===== src/rtl/divide_controller.sv =====
// Sequencing FSM for an 8-bit restoring divider.
// It drives the load, mux, shift and quotient-bit controls of an external remainder/divisor datapath.
module divide_controller (
  input  logic       clk,
  input  logic       reset,
  input  logic       start,
  input  logic       sign,
  output logic       load,
  output logic       add,
  output logic       shift,
  output logic       inbit,
  output logic [1:0] sel,
  output logic       busy,
  output logic       done
);

  typedef enum logic [1:0] {IDLE, INIT, ITER, DONE} state_t;

  state_t     state_q, state_d;
  logic [2:0] cnt_q, cnt_d;

  always_ff @(posedge clk) begin
    if (reset) begin
      state_q <= IDLE;
      cnt_q   <= '0;
    end else begin
      state_q <= state_d;
      cnt_q   <= cnt_d;
    end
  end

  always_comb begin
    state_d = state_q;
    cnt_d   = cnt_q;
    load    = 1'b0;
    add     = 1'b0;
    shift   = 1'b0;
    inbit   = 1'b0;
    sel     = 2'b11;
    busy    = 1'b0;
    done    = 1'b0;
    case (state_q)
      IDLE: begin
        if (start) state_d = INIT;
      end
      INIT: begin
        load    = 1'b1;
        sel     = 2'b10;
        shift   = 1'b1;
        busy    = 1'b1;
        cnt_d   = '0;
        state_d = ITER;
      end
      ITER: begin
        shift = 1'b1;
        busy  = 1'b1;
        // Negative trial difference means restore: hold the shifted remainder and emit a 0 bit.
        if (sign) begin
          sel   = 2'b11;
          inbit = 1'b0;
        end else begin
          sel   = 2'b01;
          inbit = 1'b1;
        end
        cnt_d = cnt_q + 3'd1;
        if (cnt_q == 3'd7) state_d = DONE;
      end
      DONE: begin
        done    = 1'b1;
        state_d = IDLE;
      end
      default: state_d = IDLE;
    endcase
  end

endmodule


===== config.mk =====
export PLATFORM = ihp-sg13g2
export DESIGN_NAME = divide_controller
export DESIGN_NICKNAME = d
export VERILOG_FILES = /design/src/rtl/divide_controller.sv
export SDC_FILE = /design/constraint.sdc
export NUM_CORES = 1
export LEC_CHECK = 0
export BUFFER_PORTS_ARGS = -buffer_cell sg13g2_buf_2
export CAP_MARGIN = 10
export CORE_AREA = 25 25 88 91
export CTS_BUF_LIST = sg13g2_buf_8
export DETAILED_ROUTE_END_ITERATION = 10
export DIE_AREA = 0 0 113 116
export PLACE_DENSITY = 0.31
export SLEW_MARGIN = 20
export SYNTH_ARGS = -nofsm -noshare
export SYNTH_HDL_FRONTEND = slang
export SYNTH_SLANG_ARGS = --single-unit

===== constraint.sdc =====
create_clock -name clk -period 1.8 [get_ports clk]
set_input_delay 0.27 -clock clk [delete_from_list [all_inputs] [get_ports clk]]
set_output_delay 0.27 -clock clk [all_outputs]
set_load 0.05 [all_outputs]

# --- After elaboration in Yosys (flattened, before gate mapping) ---
# Cells that the tools add are included.
word_totals:
  reg_bits: 5
  in_bits: 4
  output_inout_bits: 8
  elab_cells: 24
op_classes:
  n_addsub: 1
  eq_ne: 6
  mux: 11
  reduce_logical: 4
op_table:
  columns: ["operator", "count"]
  rows:
  - ["case mux 2 bit (4 select lines)", 1]
  - ["2-to-1 mux 2 bit", 3]
  - ["case mux 3 bit (2 select lines)", 1]
  - ["2-to-1 mux 1 bit", 5]
  - ["equality test 2 bit, second input constant", 2]
  - ["!= test 2 bit, second input constant", 2]
  - ["case mux 2 bit (2 select lines)", 1]
  - ["adder 3 x 1 -> 3 bit, second input constant", 1]
  - ["equality test 3 bit, second input constant", 1]
  - ["equality test 2 x 1 -> 1 bit, second input constant", 1]
  - ["zero test 2 bit", 1]
  - ["AND reduction 2 bit", 1]
  - ["nonzero test 2 bit", 1]
  - ["OR reduction 2 bit", 1]

# --- Longest topological paths before layout ---
# Gate-level depths: netlist of the first run.
depth:
  ltp_word: 3
  ltp_mapped: 4

# --- Least setup slack after synthesis of the first run ---
# OpenSTA, ideal clock, no wires.
synth_timing:
  kind: "register to output"
  from: "register state_q[0]"
  to: "output port shift"
  arrival_ns: 0.937
  slack_ns: 0.593
  stages_incl_launch_ff: 3
  n_path_buf: 1
  path_cell_list: "dfrbpq_1 -> xor2_1 -> buf_1"
synth_via:
  elab_chain_len: 3
  elab_cells_between_ends: 4
  classes_between: "eq/ne (2); mux (1); reduce/logical (1)"
synth_rtl:
  columns: ["element", "line_no", "text"]
  rows:
  - ["start: declaration", "19", "state_t state_q, state_d;"]
  - ["start signal: assignment", "27", "state_q <= state_d;"]
  - ["equality test 2 bit / equality test 2 x 1 -> 1 bit (equally long branches)", null, null]
  - ["OR reduction 2 bit (no source line) (*)", null, null]
  - ["2-to-1 mux 1 bit (*)", null, null]
  - ["end: declaration", "10", "output logic shift,"]
# Every way passes the cells marked *; elsewhere a longest branch is shown, timed or not.

# --- Worst setup path in the final report of the first run ---
layout_timing:
  from: "register state_q[0]"
  to: "output port inbit"
layout_via:
  elab_chain_len: 2
layout_rtl:
  columns: ["element", "line_no", "text"]
  rows:
  - ["equality test 2 bit", "42", "case (state_q)"]
  - ["2-to-1 mux 1 bit", "42", null]
  - ["end: declaration", "11", "output logic inbit,"]
# Every way passes these cells.

==> flow_metrics.tcl, run 1 <==
set metrics [dict create \
    syn2layout_area_growth_pct 29.2 \
    hold_slack_ns 0.284 \
    largest_voltage_drop_on_the_vdd_net_mv 1.49 \
    cts.path.max_buffers 2 \
    vias_per_cell 4.48 \
    tritoncts_num_sinks 5 \
    overflow 0 \
    die_w_um 113 \
    outcome "finished, final reports clean" \
    cts-hold-fix-buffers 0 \
    floorplan.tapcells 0 \
    vias 242 \
    worst_slew_pin_slew_ns 0.146 \
    holdCritPathClass "in2reg" \
    pre_cts_slack_ns 0.903 \
    final_cell_mix "10 x buf_2, 5 x dfrbpq_1, 5 x tiehi" \
    starting_density_of_the_core_pct 14.1 \
    drt_wl_total_mm 1.09 \
    critPathKind "reg2out" \
    number_of_top_level_design_ports 12 \
    synth.ff_latch_count 5 \
    finalCriticalPeriod_ns 1.02 \
    clock_tree_from_tritoncts "built" \
    synth_sequential_area_ratio_pct 43.3 \
    worst_ep_arrival_time_ns 0.75 \
    worst_setup_path_end_kind "output pin" \
    grt_setup_unrepaired "no" \
    share_of_post_route_cells_with_drive_strength_above_1_pct 27.8 \
    floorplan.die.height_um 116 \
    place.detailed.hpwl_um 941 \
    fin_skew_ns 0.00115 \
    setup_viol 0 \
    detail_route.wl_per_cell_um 20.3 \
    detail_route.drc_violations 0 \
    cellLeakagePower_nw 205 \
    timing.setup.tns_ns 0 \
    number_of_global_route_vias_before_repair 263 \
    cp_slowest_cell "dfrbpq_1" \
    num-nets-final 59 \
    grt_antenna_before_repair 0 \
    drt_first_iter_violations 8 \
    mostFrequentLayoutCell "buf_2" \
    portion_of_the_clock_cycle_consumed_by_the_worst_path_in_the_final_layout_pct 56.4 \
    finalHoldViolations 0 \
    globalplace.congestion 0.453 \
    rows 17 \
    maxSlewHeadroom_pct 94.2 \
    max_stage_delay_ns 0.22 \
    fp.coreArea_um2 4010 \
    cts.htree.levels 1 \
    synth_cell_area_um2 566 \
    cap_violations 0 \
    cts.repair.resized 0 \
    port-buffer-count 10 \
    groute.usage.overall_pct 1.25 \
    required_ns 1.53 \
    drv_fanout 0 \
    start_kind "flop" \
    critical_path.cell_chain "nand2b_1 > or2_1 > inv_1 > buf_2" \
    insertedDiodeCount 0 \
    timing.final.max_slew_violations 0 \
    design.die.area_um2 13100 \
    antenna_violating_nets_post_route 0 \
    power.density_nw_per_um2 524 \
    path_clk_slew_ns 0.02 \
    clk_latency_ns 0.12 \
    critPathMaxFanout 7 \
    synth_area_per_cell_um2 14.9 \
    grt_pass1_wl_mm 1.67 \
    maximum_number_of_pins_on_one_net_before_global_route_repair 9 \
    cts_setup_buffers 0 \
    synth.yosys.warnings 1 \
    root_buffer "buf_8" \
    syn_inst 38 \
    max_freq_mhz 985 \
    postLayoutSetupSlackWorst_ns 0.785 \
    tritoncts.num_buffers 3 \
    detailedRoute.firstPassIterationCount 2 \
    synth.distinct_cells 19 \
]
[worst paths after layout]
path / end / slack, ns / cells after the start / startpoint
max: inbit / 0.78 / 4 / state_q[0]$_SDFFE_PP0P_
min: cnt_q[0]$_SDFFE_PP0P_ / 0.28 / 2 / reset
max reg2reg: cnt_q[2]$_SDFFE_PP0P_ / 0.99 / 4 / state_q[1]$_SDFFE_PP0P_
min reg2reg: cnt_q[1]$_SDFFE_PP0P_ / 0.32 / 2 / cnt_q[1]$_SDFFE_PP0P_
[sequential cells by signal, summed over array words and instances, names as in the netlist]
signal   flops
state_q      2
cnt_q        3
[metal layers]
| layer | track usage [%] | wire (um) | up-vias |
|---|---|---|---|
| Metal1 | - | - | 149 |
| Metal2 | 3.62 | 737 | 93 |
| Metal3 | 1.60 | 357 | 0 |
| Metal4 | 0 | 0 | 0 |
| Metal5 | 0 | 0 | - |
[Yosys cell counts, drive strengths merged]
master / instances / area [um2]
mux2: 1 / 18.1
nand4: 2 / 21.8
xor2: 1 / 14.5
dfrbpq: 5 / 245
and2: 3 / 27.2
a21oi: 3 / 27.2
inv: 3 / 16.3
tielo: 1 / 7.26
tiehi: 1 / 7.26
o21ai: 2 / 18.1
nor2b: 4 / 36.3
nand2b: 4 / 36.3
nand3: 1 / 9.07
or2: 2 / 20.0
buf: 3 / 38.1
nand3b: 1 / 12.7
nor2: 1 / 10.9
[cells by family (layout without fill, tap and decap cells)]
family	count (synthesis)	count (layout)	share of synthesized area (%)
other	2	6	2.56
XOR/XNOR	1	1	2.56
AO/OA/AOI/OAI	5	5	8.01
buffers and inverters	6	18	9.62
AND/OR/NAND/NOR	18	18	30.8
multiplexers	1	1	3.21
flip-flops	5	5	43.3
[area by class of cell]
type / instances / area (um2)
fill: 304 / 3280
multi-input combinational: 25 / 252
sequential: 5 / 245
timing repair buffer: 11 / 98.0
clock buffer: 3 / 70.8
tie: 6 / 43.5
inverter: 3 / 16.3
clock inverter: 1 / 5.44
[where the power goes]
| group | switching (mW) | total (mW) | internal, mW |
|---|---|---|---|
| logic | 0.0392 | 0.0593 | 0.0201 |
| clock network | 0.0368 | 0.161 | 0.124 |
| registers | 0.00477 | 0.163 | 0.158 |
[worst max-delay path: cells and delay by family (launching register included)]
| family | cells | cell delay [ns] |
|---|---|---|
| buf+inv | 2 | 0.17 |
| flops | 1 | 0.22 |
| simple gates | 2 | 0.24 |
[through the flow]
stage	instance area, um2	utilization, %	total power, mW	instances
6_report	731	18.2	0.383	54
5_1_grt	731	18.2	0.397	54
4_1_cts	731	18.2	0.388	54
3_5_place_dp	655	16.3	0.225	50
3_3_place_gp	655	16.3	0.226	50
2_1_floorplan	595	-	0.213	42
No activity file was read; power rests on OpenSTA's default activity.
==> inputs of run 2 (changes only) <==
- ABC_AREA: default -> 1
- PLACE_DENSITY: 0.31 -> 0.3
- clock period: 1.8 -> 0.91 ns (I/O delays scaled with it)
==> flow_metrics.tcl, run 2 <==
set metrics [dict create \
    outcome "finished, final reports clean" \
    pre_cts_slack_ns 0.110 \
    max_freq_mhz 1220 \
    num-fill-cells 313 \
    hold_slack_ns 0.157 \
    timing.reg2reg.worst_path_depth 4 \
    die_w_um 113 \
    final_cell_area_um2 704 \
    largest_voltage_drop_on_the_vdd_net_mv 5.65 \
    number_of_global_route_vias_before_repair 290 \
    tritoncts.num_buffers 3 \
    cap_violations 0 \
    path_clk_slew_ns 0.02 \
    hp-start "reset" \
    synth_sequential_area_ratio_pct 48.7 \
    worst_slew_pin_slew_ns 0.125 \
    cts.htree.levels 1 \
    min_path_cells 2 \
    vias 257 \
    mostFrequentLayoutCell "buf_2" \
    detail_route.drc_violations 0 \
    overflow 0 \
    clock_tree_from_tritoncts "built" \
    grt_busiest_layer "Metal3" \
    drt_first_iter_violations 11 \
    tritoncts_num_sinks 5 \
    portion_of_the_clock_cycle_consumed_by_the_worst_path_in_the_final_layout_pct 90.3 \
    drt_wl_total_mm 1.04 \
    detail_route.wl_per_cell_um 18.5 \
    number_of_top_level_design_ports 12 \
    syn2layout_area_growth_pct 40.1 \
    floorplan.die.height_um 116 \
    root_buffer "buf_8" \
    clk_latency_ns 0.12 \
    r2r_setup_slack_ns 0.14 \
    timing.setup.tns_ns 0 \
    top_register "cnt_q" \
    grt_setup_unrepaired "no" \
    largest_registers "cnt_q (3), state_q (2)" \
    synth.distinct_cells 13 \
    dpl_cell_area_um2 617 \
    power.density_nw_per_um2 1180 \
    holdCritPathClass "in2reg" \
    worst_setup_path_end_kind "output pin" \
    post-synth-top-area-cell "dfrbpq_1" \
    post-layout-total-power_mw 0.831 \
    synth_most_common_cell "nand2_1" \
    fp.coreArea_um2 4010 \
    syn_inst 39 \
    post_layout_nonfiller_instances 56 \
    grt_antenna_before_repair 0 \
    worst_ep_arrival_time_ns 0.69 \
    synth_common_cells "8 x nand2_1, 7 x inv_1, 5 x dfrbpq_1, 5 x nor2_1" \
    timing.rr.end "cnt_q[2]$_SDFFE_PP0P_" \
    floorplan.tapcells 0 \
    synth.top_cell.area_share_pct 48.7 \
    finalCriticalPeriod_ns 0.822 \
    critPathMaxFanout 4 \
    port-buffer-count 10 \
    num-nets-final 61 \
    final_core_util_pct 17.6 \
    globalplace.congestion 0.508 \
    max_reg_flops 3 \
    final_cell_mix "10 x buf_2, 7 x inv_1, 7 x nand2_1" \
    rows 17 \
    synth_cell_area_um2 503 \
    synth.yosys.warnings 1 \
    place.detailed.hpwl_um 902 \
    antenna_violating_nets_post_route 0 \
    hold_end "state_q[1]$_SDFFE_PP0P_" \
    starting_density_of_the_core_pct 12.5 \
    required_ns 0.77 \
    postLayoutSetupSlackWorst_ns 0.0881 \
    synth_area_per_cell_um2 12.9 \
    cellLeakagePower_nw 206 \
    gr-usage-metal4_pct 0 \
    fin_skew_ns 0.000961 \
    finalHoldViolations 0 \
    timing.final.max_slew_violations 0 \
    share_of_post_route_cells_with_drive_strength_above_1_pct 30.4 \
    post_synth_main_area_contributors "dfrbpq_1 49%, nand2_1 12%, inv_1 7.6%" \
    insertedDiodeCount 0 \
    maxSlewHeadroom_pct 95.0 \
    maximum_number_of_pins_on_one_net_before_global_route_repair 6 \
    vias_per_cell 4.59 \
    global_route.usage.metal3_pct 2.72 \
    groute.usage.overall_pct 1.25 \
    post-place-cells 51 \
    grt_pass1_wl_mm 1.64 \
    critPathKind "reg2out" \
    detailedRoute.firstPassIterationCount 2 \
    start_kind "flop" \
    drv_fanout 0 \
    design.die.area_um2 13100 \
    prevailing_post_synth_register_cell "dfrbpq_1" \
    synth.ff_latch_count 5 \
    setup_viol 0 \
    use_metal2_pct 2.22 \
    cts.path.max_buffers 2 \
    cts-hold-fix-buffers 0 \
    reg2reg_from "state_q[1]$_SDFFE_PP0P_" \
]
-- run 2: changes by cell type in the layout (fill, tap and decap cells not counted), moves of 2 or more --
cell / before / now
nor2b_1: 4 / 1
inv_1: 4 / 7
and2_1: 3 / 0
nand4_1: 2 / 0
nand2b_1: 4 / 1
nand2_1: 0 / 7
nor2_1: 0 / 3
-- run 2: where the power goes --
group | internal (mW) | total [mW] | switching, mW
clock network | 0.245 | 0.318 | 0.0735
registers | 0.323 | 0.337 | 0.0142
logic | 0.0487 | 0.175 | 0.127
total | 0.616 | 0.831 | 0.214
-- run 2: how the worst max path moves through the flow --
stage / startpoint / endpoint / cells past startpoint
6_report: state_q[0]$_SDFFE_PP0P_ / sel[1] / 5
4_1_cts: state_q[0]$_SDFFE_PP0P_ / sel[1] / 5
2_1_floorplan: state_q[0]$_SDFFE_PP0P_ / sel[1] / 4
3_5_place_dp: state_q[1]$_SDFFE_PP0P_ / shift / 3
5_1_grt: state_q[1]$_SDFFE_PP0P_ / cnt_q[2]$_SDFFE_PP0P_ / 4
3_3_place_gp: state_q[1]$_SDFFE_PP0P_ / shift / 3
-- run 2: repair_timing --
action	CTS	global route
endpoints found under the setup margin	2	1
pin swaps	1	0
resized for setup	0	1
endpoints found under the hold margin	0	0
setup buffers	1	0
-- run 2: routing by layer --
metal	share of wire, %	routed length [um]
Metal2	45	470
Metal3	55	565
Metal4	0	0
Metal5	0	0
-- run 2: cell type report --
cell class	count	area (um2)	area share, %
tie cells	6	43.5	6.19
clock buffers	3	70.8	10.1
inverters	7	39.9	5.67
clock inverters	1	5.44	0.773
multi-input cells	23	201	28.6
flip-flops and latches	5	245	34.8
repair buffers	11	98.0	13.9
-- run 2: cells by family after synthesis --
kind of cell / count (synthesis) / share of synthesized area [%]
buf+inv: 9 / 10.5
other cells: 2 / 2.89
simple gates: 16 / 24.2
xor+xnor: 1 / 2.89
compound gates: 6 / 10.8
flops: 5 / 48.7
-- run 2: critical path, cell delays in order, from the launching register on --
cell      delay, ns
dfrbpq_1       0.20
inv_1          0.07
nand2_2        0.07
nor2_2         0.06
inv_1          0.03
buf_2          0.13
==> inputs of run 3 (changes only) <==
- ABC_AREA: 1 -> 0
- CELL_PAD_IN_SITES_DETAIL_PLACEMENT: default -> 0
- CELL_PAD_IN_SITES_GLOBAL_PLACEMENT: default -> 2
- GPL_ROUTABILITY_DRIVEN: default -> 1
- PLACE_DENSITY: 0.3 -> 0.45
==> flow_metrics.tcl, run 3 (synthesis gave the netlist of run 1 again) <==
set metrics [dict create \
    globalplace.congestion 0.483 \
    tritoncts.num_buffers 3 \
    largest_voltage_drop_on_the_vdd_net_mv 5.30 \
    metal2Wirelength_um 646 \
    starting_density_of_the_core_pct 14.1 \
    number_of_global_route_vias_before_repair 268 \
    required_ns 0.77 \
    floorplan.die.height_um 116 \
    drt_first_iter_violations 8 \
    final_core_util_pct 18.9 \
    mostFrequentLayoutCell "buf_2" \
    worst_setup_path_end_kind "output pin" \
    antenna_violating_nets_post_route 0 \
    power.density_nw_per_um2 1020 \
    cts.path.max_buffers 2 \
    min_path_cells 2 \
    drv_fanout 0 \
    cap_violations 0 \
    design.die.area_um2 13100 \
    detail_route.wl_per_cell_um 21.6 \
    metal3_length_um 521 \
    metal4_length_um 18 \
    finalCriticalPeriod_ns 0.852 \
    top_register "cnt_q" \
    hold_slack_ns 0.152 \
    clk_latency_ns 0.12 \
    max_freq_mhz 1170 \
    die_w_um 113 \
    clock_tree_from_tritoncts "built" \
    num-fill-cells 301 \
    finalHoldViolations 0 \
    holdCritPathClass "in2reg" \
    post-layout-total-power_mw 0.774 \
    drt_wl_total_mm 1.19 \
    dpl_cell_area_um2 664 \
    outcome "finished, final reports clean" \
    grt_antenna_before_repair 0 \
    cts.htree.levels 1 \
    detailedRoute.firstPassIterationCount 2 \
    num-nets-final 60 \
    share_of_post_route_cells_with_drive_strength_above_1_pct 36.4 \
    number_of_top_level_design_ports 12 \
    postLayoutSetupSlackWorst_ns 0.0583 \
    vias_per_cell 4.84 \
    portion_of_the_clock_cycle_consumed_by_the_worst_path_in_the_final_layout_pct 93.6 \
    grt_setup_unrepaired "no" \
    groute.usage.overall_pct 1.39 \
    largest_registers "cnt_q (3), state_q (2)" \
    maximum_number_of_pins_on_one_net_before_global_route_repair 8 \
    syn2layout_area_growth_pct 34.0 \
    maxSlewHeadroom_pct 95.2 \
    setup_viol 0 \
    final_cell_area_um2 758 \
    cellLeakagePower_nw 204 \
    start_kind "flop" \
    fp.coreArea_um2 4010 \
    grt_pass1_wl_mm 1.76 \
    detail_route.drc_violations 0 \
    floorplan.tapcells 0 \
    root_buffer "buf_8" \
    pre_cts_slack_ns 0.160 \
    worst_slew_pin_slew_ns 0.121 \
    worst_ep_arrival_time_ns 0.72 \
    max_reg_flops 3 \
    critPathMaxFanout 7 \
    vias 266 \
    insertedDiodeCount 0 \
    path_clk_slew_ns 0.02 \
    tritoncts_num_sinks 5 \
    overflow 0 \
    fin_skew_ns 0.000304 \
    final_cell_mix "9 x buf_2, 5 x tiehi, 4 x nand2b_1, 4 x nor2b_1" \
    port-buffer-count 10 \
    timing.final.max_slew_violations 0 \
    timing.reg2reg.worst_path_depth 4 \
    rows 17 \
    critPathKind "reg2out" \
    place.detailed.hpwl_um 963 \
]
==> run 3: cell type report <==
type / count / area [um2] / area share [%]
clock buffer: 3 / 70.8 / 9.33
clock inverter: 1 / 5.44 / 0.718
inverter: 3 / 20.0 / 2.63
multi-input combinational: 25 / 252 / 33.3
sequential: 5 / 249 / 32.8
tie: 6 / 43.5 / 5.74
timing repair buffer: 12 / 118 / 15.6
==> run 3: timing repair <==
action | CTS | global route
gates resized for setup | 0 | 2
endpoints found under the setup margin | 0 | 3
hold buffers | 0 | 0
setup buffers | 0 | 1
hold endpoints to repair | 0 | 0
==> run 3: stage by stage <==
step                      TNS (ns)  cells
final                            0     55
after global routing             0     55
after CTS                        0     54
after detailed placement         0     50
after global placement           0     50
after floorplan             -0.186     42
==> run 3: where the power goes <==
| group | total [mW] | switching [mW] | internal [mW] |
|---|---|---|---|
| Clock | 0.322 | 0.0771 | 0.245 |
| Combinational | 0.126 | 0.0787 | 0.0468 |
| Sequential | 0.327 | 0.0115 | 0.315 |
| Total | 0.774 | 0.167 | 0.607 |
==> run 3: metal layers <==
metal	part of all wire (%)	vias to the layer above	global-route usage [%]
Metal1	-	153	-
Metal5	0	-	0
Metal3	44	2	2.44
Metal4	1.5	0	0
Metal2	54	111	3.16
==> run 3: critical path: stages, from the launching register on <==
cell and delay [ns]:
dfrbpq_2 0.21, nand2b_1 0.11, or2_1 0.13, inv_2 0.03, buf_4 0.12
==> run 3: worst paths after layout <==
path	slack, ns	to	from
worst max-delay path	0.06	inbit	state_q[0]$_SDFFE_PP0P_
worst min-delay path	0.15	cnt_q[0]$_SDFFE_PP0P_	reset
worst max register to register	0.18	cnt_q[0]$_SDFFE_PP0P_	state_q[0]$_SDFFE_PP0P_
worst min register to register	0.33	cnt_q[1]$_SDFFE_PP0P_	cnt_q[1]$_SDFFE_PP0P_
